==> src/rtl/dpsram_pingpong_ctrl_pkg.sv <==
// Shared types and defaults for the ping-pong DPSRAM controller.
// Latency: n/a (declarations only).
// Backpressure: n/a.
package dpsram_pingpong_ctrl_pkg;

    localparam int DEF_ADDR_W = 10;
    localparam int DEF_DATA_W = 64;
    localparam int BANK_WORDS = 1 << (DEF_ADDR_W - 1);

    typedef enum logic [1:0] {
        BANK_EMPTY    = 2'd0,
        BANK_FILLING  = 2'd1,
        BANK_FULL     = 2'd2,
        BANK_DRAINING = 2'd3
    } bank_st_e;

    // A bank can take write data until it has been closed.
    function automatic logic bank_writable(input bank_st_e st);
        return (st == BANK_EMPTY) || (st == BANK_FILLING);
    endfunction

endpackage

==> src/rtl/dpsram_pingpong_ctrl_if.sv <==
// Bundles the write stream, read stream and both DPSRAM ports of the controller.
// Latency: n/a (wiring only).
// Backpressure: wr_ready / rd_ready handshakes carried as plain signals.
interface dpsram_pingpong_ctrl_if
    import dpsram_pingpong_ctrl_pkg::*;
#(
    parameter int ADDR_W = DEF_ADDR_W,
    parameter int DATA_W = DEF_DATA_W
) ();

    logic                  wr_valid;
    logic [DATA_W-1:0]     wr_data;
    logic                  wr_last;
    logic                  wr_ready;

    logic                  rd_valid;
    logic [DATA_W-1:0]     rd_data;
    logic                  rd_last;
    logic                  rd_ready;

    logic [ADDR_W-1:0]     a_addr;
    logic [DATA_W-1:0]     a_din;
    logic                  a_wen;
    logic [DATA_W/8-1:0]   a_wbyte_en;

    logic [ADDR_W-1:0]     b_addr;
    logic                  b_wen;
    logic [DATA_W-1:0]     b_din;
    logic [DATA_W/8-1:0]   b_wbyte_en;
    logic [DATA_W-1:0]     b_dout;

    logic                  bank_ovf;

    modport master (
        input  wr_valid, wr_data, wr_last, rd_ready, b_dout,
        output wr_ready, rd_valid, rd_data, rd_last,
               a_addr, a_din, a_wen, a_wbyte_en,
               b_addr, b_wen, b_din, b_wbyte_en, bank_ovf
    );

    modport slave (
        output wr_valid, wr_data, wr_last, rd_ready, b_dout,
        input  wr_ready, rd_valid, rd_data, rd_last,
               a_addr, a_din, a_wen, a_wbyte_en,
               b_addr, b_wen, b_din, b_wbyte_en, bank_ovf
    );

endinterface

==> src/rtl/dpsram_pingpong_ctrl_pp_out_fifo.sv <==
// Two-entry output FIFO holding {last, data} words read back from the DPSRAM.
// Latency: a pushed word is visible at the head on the following cycle.
// Backpressure: pop side is valid/ready; the producer must keep level + in-flight words within 2.
module pp_out_fifo #(
    parameter int W = 65
) (
    input  logic         clk,
    input  logic         rst,
    input  logic         push_vld,
    input  logic [W-1:0] push_dat,
    output logic         pop_vld,
    input  logic         pop_rdy,
    output logic [W-1:0] pop_dat,
    output logic [1:0]   level
);

    logic [W-1:0] mem [2];
    logic         wr_ptr;
    logic         rd_ptr;
    logic [1:0]   cnt;
    logic         push;
    logic         pop;

    assign push    = push_vld && (cnt != 2'd2);
    assign pop     = pop_vld && pop_rdy;
    assign pop_vld = (cnt != 2'd0);
    assign pop_dat = mem[rd_ptr];
    assign level   = cnt;

    // Storage and pointers; reset clears contents so the head reads as zero.
    always_ff @(posedge clk) begin
        if (rst) begin
            mem[0] <= '0;
            mem[1] <= '0;
            wr_ptr <= 1'b0;
            rd_ptr <= 1'b0;
            cnt    <= 2'd0;
        end else begin
            if (push) begin
                mem[wr_ptr] <= push_dat;
                wr_ptr      <= ~wr_ptr;
            end
            if (pop) begin
                rd_ptr <= ~rd_ptr;
            end
            cnt <= cnt + {1'b0, push} - {1'b0, pop};
        end
    end

endmodule

==> src/rtl/dpsram_pingpong_ctrl.sv <==
// Ping-pong bank controller: fills one DPSRAM half via port A while draining the other via port B.
// Latency: first read word valid 2 cycles after a bank closes; 1 word/cycle sustained.
// Backpressure: wr_ready drops while the write bank is busy (word dropped, bank_ovf); reads stall on FIFO credit.
module dpsram_pingpong_ctrl
    import dpsram_pingpong_ctrl_pkg::*;
#(
    parameter int ADDR_W = DEF_ADDR_W,
    parameter int DATA_W = DEF_DATA_W
) (
    input  logic                   clk,
    input  logic                   rst,
    dpsram_pingpong_ctrl_if.master bus
);

    localparam int              PTR_W   = ADDR_W - 1;
    localparam logic [PTR_W-1:0] PTR_MAX = '1;

    bank_st_e          bank_st     [2];
    bank_st_e          bank_st_nxt [2];
    logic [ADDR_W-1:0] bank_cnt     [2];
    logic [ADDR_W-1:0] bank_cnt_nxt [2];
    logic [PTR_W-1:0]  wptr, wptr_nxt;
    logic [PTR_W-1:0]  rptr, rptr_nxt;
    logic              wbank, wbank_nxt;
    logic              rbank, rbank_nxt;
    logic              rd_inflight;
    logic              rd_inflight_last;

    logic              wr_rdy;
    logic              wr_hs;
    logic              wr_close;
    logic              rd_select;
    logic              rd_issue;
    logic              rd_issue_last;
    logic              fifo_pop;
    logic [1:0]        fifo_level;
    logic [1:0]        fifo_occ;
    logic [DATA_W:0]   fifo_dat;

    // Bank states, pointers and the one-deep read-in-flight tracker.
    always_ff @(posedge clk) begin
        if (rst) begin
            bank_st[0]       <= BANK_EMPTY;
            bank_st[1]       <= BANK_EMPTY;
            bank_cnt[0]      <= '0;
            bank_cnt[1]      <= '0;
            wptr             <= '0;
            rptr             <= '0;
            wbank            <= 1'b0;
            rbank            <= 1'b0;
            rd_inflight      <= 1'b0;
            rd_inflight_last <= 1'b0;
        end else begin
            bank_st          <= bank_st_nxt;
            bank_cnt         <= bank_cnt_nxt;
            wptr             <= wptr_nxt;
            rptr             <= rptr_nxt;
            wbank            <= wbank_nxt;
            rbank            <= rbank_nxt;
            rd_inflight      <= rd_issue;
            rd_inflight_last <= rd_issue && rd_issue_last;
        end
    end

    // Next-state: write side and read side always touch different banks, so both apply.
    always_comb begin
        bank_st_nxt  = bank_st;
        bank_cnt_nxt = bank_cnt;
        wptr_nxt     = wptr;
        wbank_nxt    = wbank;
        rptr_nxt     = rptr;
        rbank_nxt    = rbank;
        if (wr_hs) begin
            if (wr_close) begin
                bank_st_nxt[wbank]  = BANK_FULL;
                bank_cnt_nxt[wbank] = {1'b0, wptr} + ADDR_W'(1);
                wptr_nxt            = '0;
                wbank_nxt           = ~wbank;
            end else begin
                bank_st_nxt[wbank]  = BANK_FILLING;
                wptr_nxt            = wptr + PTR_W'(1);
            end
        end
        if (rd_select) begin
            bank_st_nxt[rbank] = BANK_DRAINING;
        end
        // The bank is released once its last read is issued; the FIFO carries the tail.
        if (rd_issue) begin
            if (rd_issue_last) begin
                bank_st_nxt[rbank] = BANK_EMPTY;
                rptr_nxt           = '0;
                rbank_nxt          = ~rbank;
            end else begin
                rptr_nxt           = rptr + PTR_W'(1);
            end
        end
    end

    // Handshake decisions and port drive; a FULL read bank is selected and issued in one cycle.
    always_comb begin
        wr_rdy        = bank_writable(bank_st[wbank]);
        wr_hs         = bus.wr_valid && wr_rdy;
        wr_close      = wr_hs && (bus.wr_last || (wptr == PTR_MAX));
        rd_select     = (bank_st[rbank] == BANK_FULL);
        fifo_pop      = bus.rd_valid && bus.rd_ready;
        fifo_occ      = fifo_level + {1'b0, rd_inflight} - {1'b0, fifo_pop};
        rd_issue      = (rd_select || (bank_st[rbank] == BANK_DRAINING)) && (fifo_occ < 2'd2);
        rd_issue_last = ({1'b0, rptr} == (bank_cnt[rbank] - ADDR_W'(1)));

        bus.wr_ready   = wr_rdy;
        bus.bank_ovf   = bus.wr_valid && !wr_rdy;
        bus.a_wen      = wr_hs;
        bus.a_wbyte_en = wr_hs ? '1 : '0;
        bus.a_din      = bus.wr_data;
        bus.a_addr     = {wbank, wptr};
        bus.b_addr     = {rbank, rptr};
        bus.b_wen      = 1'b0;
        bus.b_din      = '0;
        bus.b_wbyte_en = '0;
        bus.rd_data    = fifo_dat[DATA_W-1:0];
        bus.rd_last    = fifo_dat[DATA_W];
    end

    pp_out_fifo #(
        .W (DATA_W + 1)
    ) u_out_fifo (
        .clk      (clk),
        .rst      (rst),
        .push_vld (rd_inflight),
        .push_dat ({rd_inflight_last, bus.b_dout}),
        .pop_vld  (bus.rd_valid),
        .pop_rdy  (bus.rd_ready),
        .pop_dat  (fifo_dat),
        .level    (fifo_level)
    );

endmodule

==> src/flat_wrapper.sv <==
// flat-port wrapper written by rule: the top's interface ports become plain ports
module dpsram_pingpong_ctrl_flat import dpsram_pingpong_ctrl_pkg::*;
#(
    parameter int ADDR_W = DEF_ADDR_W,
    parameter int DATA_W = DEF_DATA_W
)
  (clk, rst, bus_wr_valid, bus_wr_data, bus_wr_last, bus_rd_ready, bus_b_dout, bus_wr_ready, bus_rd_valid, bus_rd_data, bus_rd_last, bus_a_addr, bus_a_din, bus_a_wen, bus_a_wbyte_en, bus_b_addr, bus_b_wen, bus_b_din, bus_b_wbyte_en, bus_bank_ovf);
  dpsram_pingpong_ctrl_if #(.ADDR_W(ADDR_W), .DATA_W(DATA_W)) bus_i ();
  input  logic clk;
  input  logic rst;
  input wire logic [$bits(bus_i.wr_valid)-1:0] bus_wr_valid;
  input wire logic [$bits(bus_i.wr_data)-1:0] bus_wr_data;
  input wire logic [$bits(bus_i.wr_last)-1:0] bus_wr_last;
  input wire logic [$bits(bus_i.rd_ready)-1:0] bus_rd_ready;
  input wire logic [$bits(bus_i.b_dout)-1:0] bus_b_dout;
  output wire logic [$bits(bus_i.wr_ready)-1:0] bus_wr_ready;
  output wire logic [$bits(bus_i.rd_valid)-1:0] bus_rd_valid;
  output wire logic [$bits(bus_i.rd_data)-1:0] bus_rd_data;
  output wire logic [$bits(bus_i.rd_last)-1:0] bus_rd_last;
  output wire logic [$bits(bus_i.a_addr)-1:0] bus_a_addr;
  output wire logic [$bits(bus_i.a_din)-1:0] bus_a_din;
  output wire logic [$bits(bus_i.a_wen)-1:0] bus_a_wen;
  output wire logic [$bits(bus_i.a_wbyte_en)-1:0] bus_a_wbyte_en;
  output wire logic [$bits(bus_i.b_addr)-1:0] bus_b_addr;
  output wire logic [$bits(bus_i.b_wen)-1:0] bus_b_wen;
  output wire logic [$bits(bus_i.b_din)-1:0] bus_b_din;
  output wire logic [$bits(bus_i.b_wbyte_en)-1:0] bus_b_wbyte_en;
  output wire logic [$bits(bus_i.bank_ovf)-1:0] bus_bank_ovf;
  assign bus_i.wr_valid = bus_wr_valid;
  assign bus_i.wr_data = bus_wr_data;
  assign bus_i.wr_last = bus_wr_last;
  assign bus_i.rd_ready = bus_rd_ready;
  assign bus_i.b_dout = bus_b_dout;
  assign bus_wr_ready = bus_i.wr_ready;
  assign bus_rd_valid = bus_i.rd_valid;
  assign bus_rd_data = bus_i.rd_data;
  assign bus_rd_last = bus_i.rd_last;
  assign bus_a_addr = bus_i.a_addr;
  assign bus_a_din = bus_i.a_din;
  assign bus_a_wen = bus_i.a_wen;
  assign bus_a_wbyte_en = bus_i.a_wbyte_en;
  assign bus_b_addr = bus_i.b_addr;
  assign bus_b_wen = bus_i.b_wen;
  assign bus_b_din = bus_i.b_din;
  assign bus_b_wbyte_en = bus_i.b_wbyte_en;
  assign bus_bank_ovf = bus_i.bank_ovf;
  dpsram_pingpong_ctrl #(.ADDR_W(ADDR_W), .DATA_W(DATA_W)) u_core (.clk(clk), .rst(rst), .bus(bus_i));
endmodule
==> config.mk <==
export PLATFORM = asap7
export DESIGN_NAME = dpsram_pingpong_ctrl_flat
export DESIGN_NICKNAME = d
export VERILOG_FILES = /design/src/rtl/dpsram_pingpong_ctrl_pkg.sv /design/src/rtl/dpsram_pingpong_ctrl_if.sv /design/src/rtl/dpsram_pingpong_ctrl_pp_out_fifo.sv /design/src/rtl/dpsram_pingpong_ctrl.sv /design/src/flat_wrapper.sv
export SDC_FILE = /design/constraint.sdc
export NUM_CORES = 1
export LEC_CHECK = 0
export BUFFER_PORTS_ARGS = -buffer_cell BUFx2_ASAP7_75t_R
export CAP_MARGIN = 20
export CORE_MARGIN = 2.5
export CORE_UTILIZATION = 45
export CORNER = WC
export CTS_CLUSTER_SIZE = 28
export DETAILED_ROUTE_END_ITERATION = 8
export GPL_TIMING_DRIVEN = 0
export PLACE_DENSITY = 0.79
export SYNTH_ARGS = -nofsm -noshare
export SYNTH_HDL_FRONTEND = slang
export SYNTH_SLANG_ARGS = --single-unit
==> constraint.sdc <==
# times in ps, capacitances in fF
create_clock -name clk -period 660 [get_ports clk]
set_clock_uncertainty 10 [all_clocks]
set_input_delay 33 -clock clk [delete_from_list [all_inputs] [get_ports clk]]
set_output_delay 33 -clock clk [all_outputs]
set_load 2 [all_outputs]
==> results of run 1 <==
-- layer usage --
metal,track usage [%],wire [um],part of all wire (%)
M5,4.54,324,7.9
M7,0,0,0
M2,17.6,1300,32
M4,5.42,560,14
M3,19.2,1920,47
M6,0.194,9,0.22
-- final cells by class --
type	count	area, sq um	area share [%]
buffer	236	17.7	9.55
clock inverter	11	3.21	1.73
tie	73	3.19	1.72
sequential	179	52.2	28.2
clock buffer	21	4.65	2.51
timing repair buffer	501	36.5	19.7
tap	126	3.67	1.98
inverter	170	7.48	4.03
multi-input combinational	556	56.8	30.6
-- sequential cells by signal, summed over array words and instances, names as in the netlist, 2 cells and up, named ones only --
register / flops
u_core.u_out_fifo.level: 2
u_core.wptr: 9
u_core.u_out_fifo.mem: 130
u_core.bank_st: 2
u_core.bank_cnt: 20
u_core.rptr: 9
-- cell families (layout without fill, tap and decap cells) --
| group | after synthesis | in the layout | share of synthesized area, % |
|---|---|---|---|
| xor+xnor | 24 | 24 | 2.89 |
| buf+inv | 406 | 939 | 18.8 |
| flops | 179 | 179 | 38.9 |
| simple gates | 254 | 254 | 16.9 |
| compound gates | 278 | 278 | 22.5 |
| other cells | 1 | 73 | 0.0326 |
-- worst max-delay path, delay by kind of cell (launching register included) --
| kind | cells | cell delay (ps) |
|---|---|---|
| AND/OR/NAND/NOR | 2 | 83 |
| flip-flops | 1 | 103 |
| buffers and inverters | 4 | 185 |
| AO/OA/AOI/OAI | 1 | 33 |
-- how the worst min path moves through the flow --
stage | slack (ps) | from | to
5_1_grt | 0.2 | bus_b_dout[50] | u_core.u_out_fifo.mem[1][50]
2_1_floorplan | 34 | bus_b_dout[0] | u_core.u_out_fifo.mem[0][0]
6_report | 5 | bus_b_dout[52] | u_core.u_out_fifo.mem[1][52]
3_5_place_dp | 62 | bus_b_dout[11] | u_core.u_out_fifo.mem[0][11]
3_3_place_gp | 62 | bus_b_dout[59] | u_core.u_out_fifo.mem[0][59]
4_1_cts | 3 | bus_b_dout[49] | u_core.u_out_fifo.mem[1][49]
-- placed cells by master (no fill, tap or decap), drive strengths merged, types with 21 or more instances in the layout --
cell    synthesis  routed
AND3           86      86
DFFHQN        179     179
OA21           77      77
BUF           236     758
AO22           65      65
AND2           31      31
TIELO           1      73
XNOR2          21      21
INV           170     172
AO21           88      88
OA211          24      24
NAND2          94      94
-- power by group through the flow --
stage          Combinational [uW]  Clock (uW)  Sequential [uW]
4_1_cts                       127         239              267
6_report                      130         238              267
5_1_grt                       136         248              267
3_5_place_dp                  108           0              276
2_1_floorplan                77.7           0              275
3_3_place_gp                  107           0              276
-- through the flow --
step           cells  util (%)  setup WS [ps]
2_1_floorplan   1214         -            141
3_3_place_gp    1567      53.8            112
3_5_place_dp    1567      53.8            110
4_1_cts         1866      63.1           82.5
5_1_grt         1873      63.3           60.0
6_report        1873      63.3           82.0
==> summary.md, run 1 <==
| Metric | Value |
|---|---|
| Violation count after the first detailed-route iteration | 302 |
| Gr ovfl total | 0 |
| Via density | 6.32 |
| Share of cells above drive strength 1 | 53.3% |
| Slew HR | 64.8% |
| GRT Total Usage | 9.58% |
| CP Class | flip-flop to primary output |
| Tightest Pin Transition | 113 ps |
| Fillers | 1334 |
| Slowest stage delay, CP | 103 ps |
| Initial core utilization | 45.8% |
| Distinct cells, synth | 35 |
| Die W | 22.3 um |
| Main synth FF type | DFFHQNx1 |
| Worst-path fanout max | 17 |
| Clock buffer depth | 2 |
| Critical Path AT | 535 ps |
| Fin. max-slew vios | 0 |
| Startpoint types | flip-flop |
| Maximum vdd ir drop | 0.00171 V |
| DRC errors left | 0 |
| Port bufs | 227 |
| Synth Warn # | 1 |
| Area leader, netlist | DFFHQNx1 |
| Worst-path cell chain | AND2x2 -> AO21x1 -> BUFx2 -> AND2x2 -> BUFx2 -> BUFx2 -> BUFx2 |
| CTS tree | done |
| Fin nets | 1867 |
| Leak | 2.68 uW |
| Largest net degree at the start of global routing | 19 |
| Root Buffer | BUFx4 |
| Setup_tns | 0 ps |
| Drt pass-1 iters | 4 |
| Worst-Skew Late Latency | 128 ps |
| Post-synth top area share | 38.9% |
| Routability cong. | 0.549 |
| Reg2reg start | u_core.rbank |
| Commonest cells in the netlist | BUFx2 (230), DFFHQNx1 (179), INVx1 (169) |
| End of the critical path | bus_a_wbyte_en[2] |
| Status | finished, final reports clean |
| Hold Violations, Final | 0 |
| Slowest-stage cell, CP | DFFHQNx1 |
| Comb power frac | 20.4% |
| Area Overhead vs Synth | 38.2% |
| Crit path time final | 578 ps |
| Post-DP Area | 158 sq um |
| Cts repair resizes | 0 |
| Wire length of the first global-routing pass | 6080 um |
| Period utilization | 87.6% |
| Chip height | 22.3 um |
| Setup bufs post-CTS | 0 |
| RSZ-0062 raised after global routing | false |
| Crit path from | u_core.bank_st[3] |
| Worst setup EP type | primary output |
| Switching portion of total power | 27.2% |
| Max-cap violation count | 0 |
| Via count | 11800 |
| Synth Register Bits | 179 |
| Design Power | 634 uW |
| Share of total power in the clock network | 37.5% |
| FFs w/ async S/R, synth | 0% |
| Internal power | 459 uW |
| Detailed Place HPWL | 3010 um |
| Netlist Area Pre-Place | 134 sq um |
| Top cells by area, synth | DFFHQNx1 (39%), BUFx2 (12%), AO22x1 (6.4%), NAND2x1 (6.1%), OA21x2 (5.9%) |
| Rows | 63 |
| Power density over cell area | 3420 mW/mm^2 |
| H-tree levels | 4 |
| Peak Freq | 1730 MHz |
| CP most frequent cell | BUFx2 |
| CTS hold repair buffers | 267 |
| Flop pwr share | 42.0% |
| ANT cells | 0 |
| Design area | 185 sq um |
| NetSw | 172 uW |
| Core box area | 293 sq um |
| Required time worst endpoint | 617 ps |
| Final WL | 4120 um |
| Worst r2r dst | u_core.rptr[3] |
| FF-to-FF path depth | 10 |
| Most common cell in the synthesized netlist | BUFx2 |
| Hold Path Class | primary input to flip-flop |
| Setup violators final | 0 |
| Vias in the first global route | 11200 |
| R2r setup slk | 99 ps |
| Worst Hold Depth | 5 |
| Wirelength per Cell | 2.20 um |
| DIE AREA | 496 sq um |
| Cell count after synthesis | 1142 |
| Hold WS | 5.35 ps |
| Clock-pin slew on the worst setup and hold paths | 28 ps |
| Post-synthesis sequential area ratio | 38.9% |
| TritonCTS buffer count | 17 |
| Clock sink count | 179 |
| Number of routed nets with antenna violations | 0 |
| IO Pins | 367 |
| Syn Area/Cell | 0.117 sq um |
Power figures use the tool's default switching activity.
==> run 2: changes to the inputs <==
CORE_ASPECT_RATIO = 0.7   (was not set)
==> run 2 against run 1 <==
  * Die area up 0.56%
  * Sequential cell count did not move
  * Non-clock buffer count increased by 18
  * Count of clock-buffer cells in the layout up 1
  * Sequential share of layout area rose by 0.34 points
  * Register-to-register slack lost 3 ps
  * Global-route usage is 0.22 points higher
  * Utilization is 0.14 points higher
  * Worst hold slack gained 4.2 ps
  * Combinational power barely moved
  * Power decreased by 4.6%
  * Critical path type unchanged
  * Highest routed layer is now M5
==> summary.md, run 2 (synthesized netlist as in run 1, its figures left out) <==
| Metric | Value |
|---|---|
| H-tree levels | 4 |
| RSZ-0062 raised after global routing | false |
| Fillers | 1374 |
| Hold Violations, Final | 0 |
| Largest Register | u_core.u_out_fifo.mem |
| Slew HR | 64.6% |
| Core box area | 289 sq um |
| CTS hold repair buffers | 268 |
| Required time worst endpoint | 617 ps |
| Cts repair resizes | 0 |
| Hold Path Class | primary input to flip-flop |
| Chip height | 19.4 um |
| Worst-path fanout max | 17 |
| Initial core utilization | 46.5% |
| Setup violators final | 0 |
| Wirelength per Cell | 2.27 um |
| Maximum vdd ir drop | 0.00190 V |
| Worst-Skew Late Latency | 129 ps |
| CP Class | flip-flop to primary output |
| Fin nets | 1885 |
| CTS tree | done |
| TritonCTS buffer count | 17 |
| Startpoint types | flip-flop |
| Clock buffer depth | 2 |
| Setup bufs post-CTS | 0 |
| Max-cap violation count | 0 |
| Max reg flops | 130 |
| Power density over cell area | 3300 mW/mm^2 |
| Setup WS pre-CTS | 103 ps |
| Fin. max-slew vios | 0 |
| Clock-pin slew on the worst setup and hold paths | 27 ps |
| Crit path time final | 575 ps |
| Worst setup EP type | primary output |
| Status | finished, final reports clean |
| Via count | 12000 |
| IO Pins | 367 |
| Largest net degree at the start of global routing | 18 |
| Design Power | 605 uW |
| Final WL | 4240 um |
| Area Overhead vs Synth | 36.5% |
| Register area | 52.2 sq um |
| Wire length of the first global-routing pass | 6160 um |
| Multi-input gate area | 56.8 sq um |
| Clock sink count | 179 |
| Share of cells above drive strength 1 | 53.7% |
| DIE AREA | 499 sq um |
| Largest regs | u_core.u_out_fifo.mem (130), u_core.bank_cnt (20) |
| Violation count after the first detailed-route iteration | 187 |
| Die W | 25.6 um |
| Final worst setup slack | 84.7 ps |
| Most common cell after layout, fill and taps aside | BUFx2 |
| Setup_tns | 0 ps |
| Period utilization | 87.2% |
| Leak | 2.67 uW |
| DRC errors left | 0 |
| Tightest Pin Transition | 113 ps |
| Critical Path AT | 532 ps |
| Number of routed nets with antenna violations | 0 |
| Port bufs | 227 |
| Gr ovfl total | 0 |
| ANT cells | 0 |
| Via density | 6.42 |
| Detailed Place HPWL | 3010 um |
| Most frequent cells in the layout | BUFx2 (749), DFFHQNx1 (179), INVx1 (169), NAND2x1 (94), AO21x1 (88) |
| Vias in the first global route | 11200 |
| Drt pass-1 iters | 4 |
| GRT Total Usage | 9.79% |
| Routability cong. | 0.552 |
| Peak Freq | 1740 MHz |
| Rows | 52 |
| Root Buffer | BUFx4 |
## run 2: cell types whose count changed in the layout (fill, tap and decap cells not counted), moves of 3 or more
cell / previous run / this run
INVx5: 0 / 3
INVx3: 0 / 3
CKINVDCx6p67: 3 / 0
CKINVDCx5p33: 4 / 0
BUFx2: 731 / 749
## run 2: area by class of cell
class | count | area share [%]
plain buffers | 236 | 9.66
clock buffers | 22 | 2.43
clock inverters | 6 | 0.287
inverters | 170 | 4.08
multi-input cells | 556 | 31.0
flip-flops and latches | 179 | 28.5
well taps | 104 | 1.66
tie cells | 73 | 1.74
repair buffers | 519 | 20.7
## run 2: critical path, cell delays in order, from the launching register on
cell	delay (ps)
DFFHQNx1	102
AND2x2	48
AO21x1	33
BUFx2	39
AND2x2	34
BUFx2	63
BUFx2	49
BUFx2	34
## run 2: layer usage
layer	share of wire, %	vias up	routed length [um]	GRT usage [%]
M7	0	-	0	0
M5	10	0	433	5.53
M6	0	0	0	0
M1	-	4682	-	-
M3	47	965	2010	19.6
M2	30	5995	1260	18.1
M4	13	334	535	4.82
## run 2: metrics by stage
step	util, %	instances	instance area, sq um	hold WS (ps)
finish	63.4	1865	183	9.58
global route	63.4	1865	183	0.122
CTS	62.8	1841	181	0.242
detailed placement	54.3	1545	157	62.3
global placement	54.3	1545	157	61.8
floorplan	-	1214	137	34.5
## run 2: final timing paths
kind | slack [ps] | cells past startpoint | end | startpoint
worst max-delay path | 85 | 7 | bus_a_wbyte_en[0] | u_core.bank_st[3]
worst min-delay path | 10 | 5 | u_core.u_out_fifo.mem[1][20] | bus_b_dout[20]
worst max register to register | 96 | 9 | u_core.rptr[3] | u_core.rbank
worst min register to register | 79 | 2 | u_core.u_out_fifo.mem[0][64] | u_core.rd_inflight_last
## run 2: power by group
part           internal [uW]  leakage, uW  switching, uW  total, uW
Clock                    113        0.100           93.1        207
Combinational           69.6         2.12           59.5        131
Sequential               262        0.455           4.38        267
Total                    445         2.67            157        605
==> run 3: changes to the inputs <==
BUFFER_PORTS_ARGS = not set   (was -buffer_cell BUFx2_ASAP7_75t_R)
DONT_BUFFER_PORTS = 1   (was not set)
MAX_ROUTING_LAYER = M5   (was not set)
PLACE_DENSITY = 0.68   (was 0.79)
==> run 3 against run 2 <==
  * Final area is 4.0% lower
  * Power increased by 1.0%
  * Utilization is 2.5 points lower
  * Via count fell by 4.6%
  * Sequential cell count is the same
  * Setup slack worse by 12 ps
  * Cell count down 6.4%
  * Fmax fell by 2.0%
  * Sequential share of layout area rose by 1.2 points
  * Worst hold slack worse by 3.6 ps
  * Critical endpoint is now u_core.wptr[7]
  * Highest routed layer unchanged
==> summary.md, run 3 (synthesized netlist as in run 1, its figures left out) <==
| Metric | Value |
|---|---|
| Wirelength per Cell | 2.34 um |
| Maximum vdd ir drop | 0.00183 V |
| Fillers | 1426 |
| FF-to-FF path depth | 11 |
| Port bufs | 0 |
| Slew HR | 59.6% |
| Largest net degree at the start of global routing | 18 |
| Startpoint types | flip-flop |
| Fin. max-slew vios | 0 |
| Worst Path Buf+Inv | 6 |
| Most common cell after layout, fill and taps aside | BUFx2 |
| Root Buffer | BUFx4 |
| Rows | 52 |
| Tightest Pin Transition | 129 ps |
| Worst-Skew Late Latency | 130 ps |
| Die W | 25.6 um |
| Worst-path cell chain | AND2x2 -> AO21x1 -> BUFx2 -> AND2x2 -> BUFx2 -> OA211x2 -> BUFx2 -> OR3x1 -> BUFx2 -> INVx1 -> BUFx2 |
| DIE AREA | 499 sq um |
| Worst setup EP type | flip-flop |
| Hold WS | 6.00 ps |
| Worst Hold Depth | 5 |
| Clock buffer depth | 2 |
| Power density over cell area | 3470 mW/mm^2 |
| H-tree levels | 4 |
| Cell family with most CP delay | buffers and inverters |
| Reg2reg start | u_core.bank_st[3] |
| Slowest stage delay, CP | 102 ps |
| Gr ovfl total | 0 |
| M3 wire length | 1930 um |
| Crit path time final | 587 ps |
| Hold Path Class | primary input to flip-flop |
| IO Pins | 367 |
| Highest Signal Layer | M5 |
| Final WL | 4080 um |
| Status | finished, final reports clean |
| Most frequent cells in the layout | BUFx2 (625), DFFHQNx1 (179), INVx1 (169), NAND2x1 (94), AO21x1 (88) |
| Register area | 52.2 sq um |
| Detailed Place HPWL | 2870 um |
| Routability cong. | 0.590 |
| Area Overhead vs Synth | 31.1% |
| Switching portion of total power | 27.2% |
| Critical Path AT | 686 ps |
| Vias in the first global route | 10000 |
| Number of routed nets with antenna violations | 0 |
| Drt pass-1 iters | 4 |
| Flop pwr share | 43.7% |
| Via density | 6.55 |
| Hold_sp | bus_b_dout[6] |
| Wire length of the first global-routing pass | 5630 um |
| Period utilization | 89.0% |
| Internal power | 442 uW |
| Max reg flops | 130 |
| Required time worst endpoint | 759 ps |
| TritonCTS buffer count | 17 |
| Setup violators final | 0 |
| CTS tree | done |
| Slowest-stage cell, CP | DFFHQNx1 |
| Share of total power in the clock network | 37.4% |
| GRT Total Usage | 11.8% |
| Fin nets | 1761 |
| Violation count after the first detailed-route iteration | 186 |
| Chip height | 19.4 um |
| Multi-input gate area | 56.8 sq um |
| Worst Hold End | u_core.u_out_fifo.mem[0][6] |
| Max-cap violation count | 0 |
| Worst-path fanout max | 17 |
| Dpl cells | 1318 |
| Hold Violations, Final | 0 |
| NetSw | 166 uW |
| Setup bufs post-CTS | 0 |
| R2r setup slk | 73 ps |
| Leak | 2.56 uW |
| CP Class | flip-flop to flip-flop |
| Clock-pin slew on the worst setup and hold paths | 26 ps |
| Via count | 11400 |
| Worst r2r dst | u_core.wptr[7] |
| Largest Register | u_core.u_out_fifo.mem |
| Core box area | 289 sq um |
| Largest regs | u_core.u_out_fifo.mem (130), u_core.bank_cnt (20) |
| DRC errors left | 0 |
| DRT M2 WL | 1290 um |
| Length of routed M4 wiring | 522 um |
| Peak Freq | 1700 MHz |
| CP most frequent cell | BUFx2 |
| Setup_tns | 0 ps |
| Final Instance Count excl. Fillers | 1745 |
| Initial core utilization | 46.5% |
| Comb power frac | 18.9% |
| RSZ-0062 raised after global routing | false |
| Share of cells above drive strength 1 | 50.3% |
| Clock sink count | 179 |
| ANT cells | 0 |
run 3: cell count changes in the layout (fill, tap and decap cells not counted):
cell / before / now
INVx6: 0 / 3
BUFx10: 18 / 19
INVx3: 3 / 0
INVx5: 3 / 2
CKINVDCx5p33: 0 / 2
BUFx4f: 2 / 1
BUFx2: 749 / 625
CKINVDCx6p67: 0 / 2
CKINVDCx8: 0 / 1
run 3: final cells by class:
class,count,share of cell area [%]
Timing Repair Buffer,395,16.4
Buffer,236,10.1
Tap cell,104,1.72
Tie cell,73,1.82
Inverter,170,4.25
Multi-Input combinational cell,556,32.3
Clock buffer,22,2.58
Clock inverter,10,1.26
Sequential cell,179,29.7
run 3: worst max path at each step:
stage / startpoint / endpoint / depth (start not counted)
after floorplan: u_core.rbank / u_core.rptr[1] / 10
after global placement: u_core.rbank / u_core.rptr[3] / 10
after detailed placement: u_core.rbank / u_core.rptr[3] / 10
after CTS: u_core.bank_st[3] / bus_a_wbyte_en[6] / 6
after global routing: u_core.bank_st[3] / u_core.wptr[7] / 11
final: u_core.bank_st[3] / u_core.wptr[7] / 11
run 3: layer usage:
layer / vias up / track usage (%)
M2: 5844 / 17.1
M1: 4439 / -
M5: 0 / 4.40
M4: 299 / 5.03
M7: - / -
M6: 0 / -
M3: 847 / 17.9
run 3: worst reg2reg max path: stages (launching register included):
cell	delay [ps]
DFFHQNx1	102
AND2x2	48
AO21x1	33
BUFx2	43
AND2x2	39
BUFx2	68
OA211x2	84
BUFx2	31
OR3x1	43
BUFx2	29
INVx1	11
BUFx2	24
run 3: stage by stage:
step	setup slack (ps)	utilization [%]	instance area (sq um)	power, uW
2_1_floorplan	141	-	137	353
3_3_place_gp	108	48.6	140	363
3_5_place_dp	105	48.6	140	364
4_1_cts	89.8	57.8	167	602
5_1_grt	56.4	60.9	176	628
6_report	72.8	60.9	176	611
run 3: repair_timing:
| item | CTS | global route |
|---|---|---|
| hold buffers | 272 | 123 |
| endpoints found under the hold margin | 149 | 134 |
| resized for setup | 0 | 0 |
run 3: power by group through the flow:
| stage | clock [uW] | sequential (uW) | combinational (uW) |
|---|---|---|---|
| floorplan | 0 | 275 | 77.7 |
| global placement | 0 | 276 | 87.3 |
| detailed placement | 0 | 276 | 87.8 |
| CTS | 230 | 267 | 106 |
| global route | 240 | 267 | 121 |
| finish | 229 | 267 | 116 |
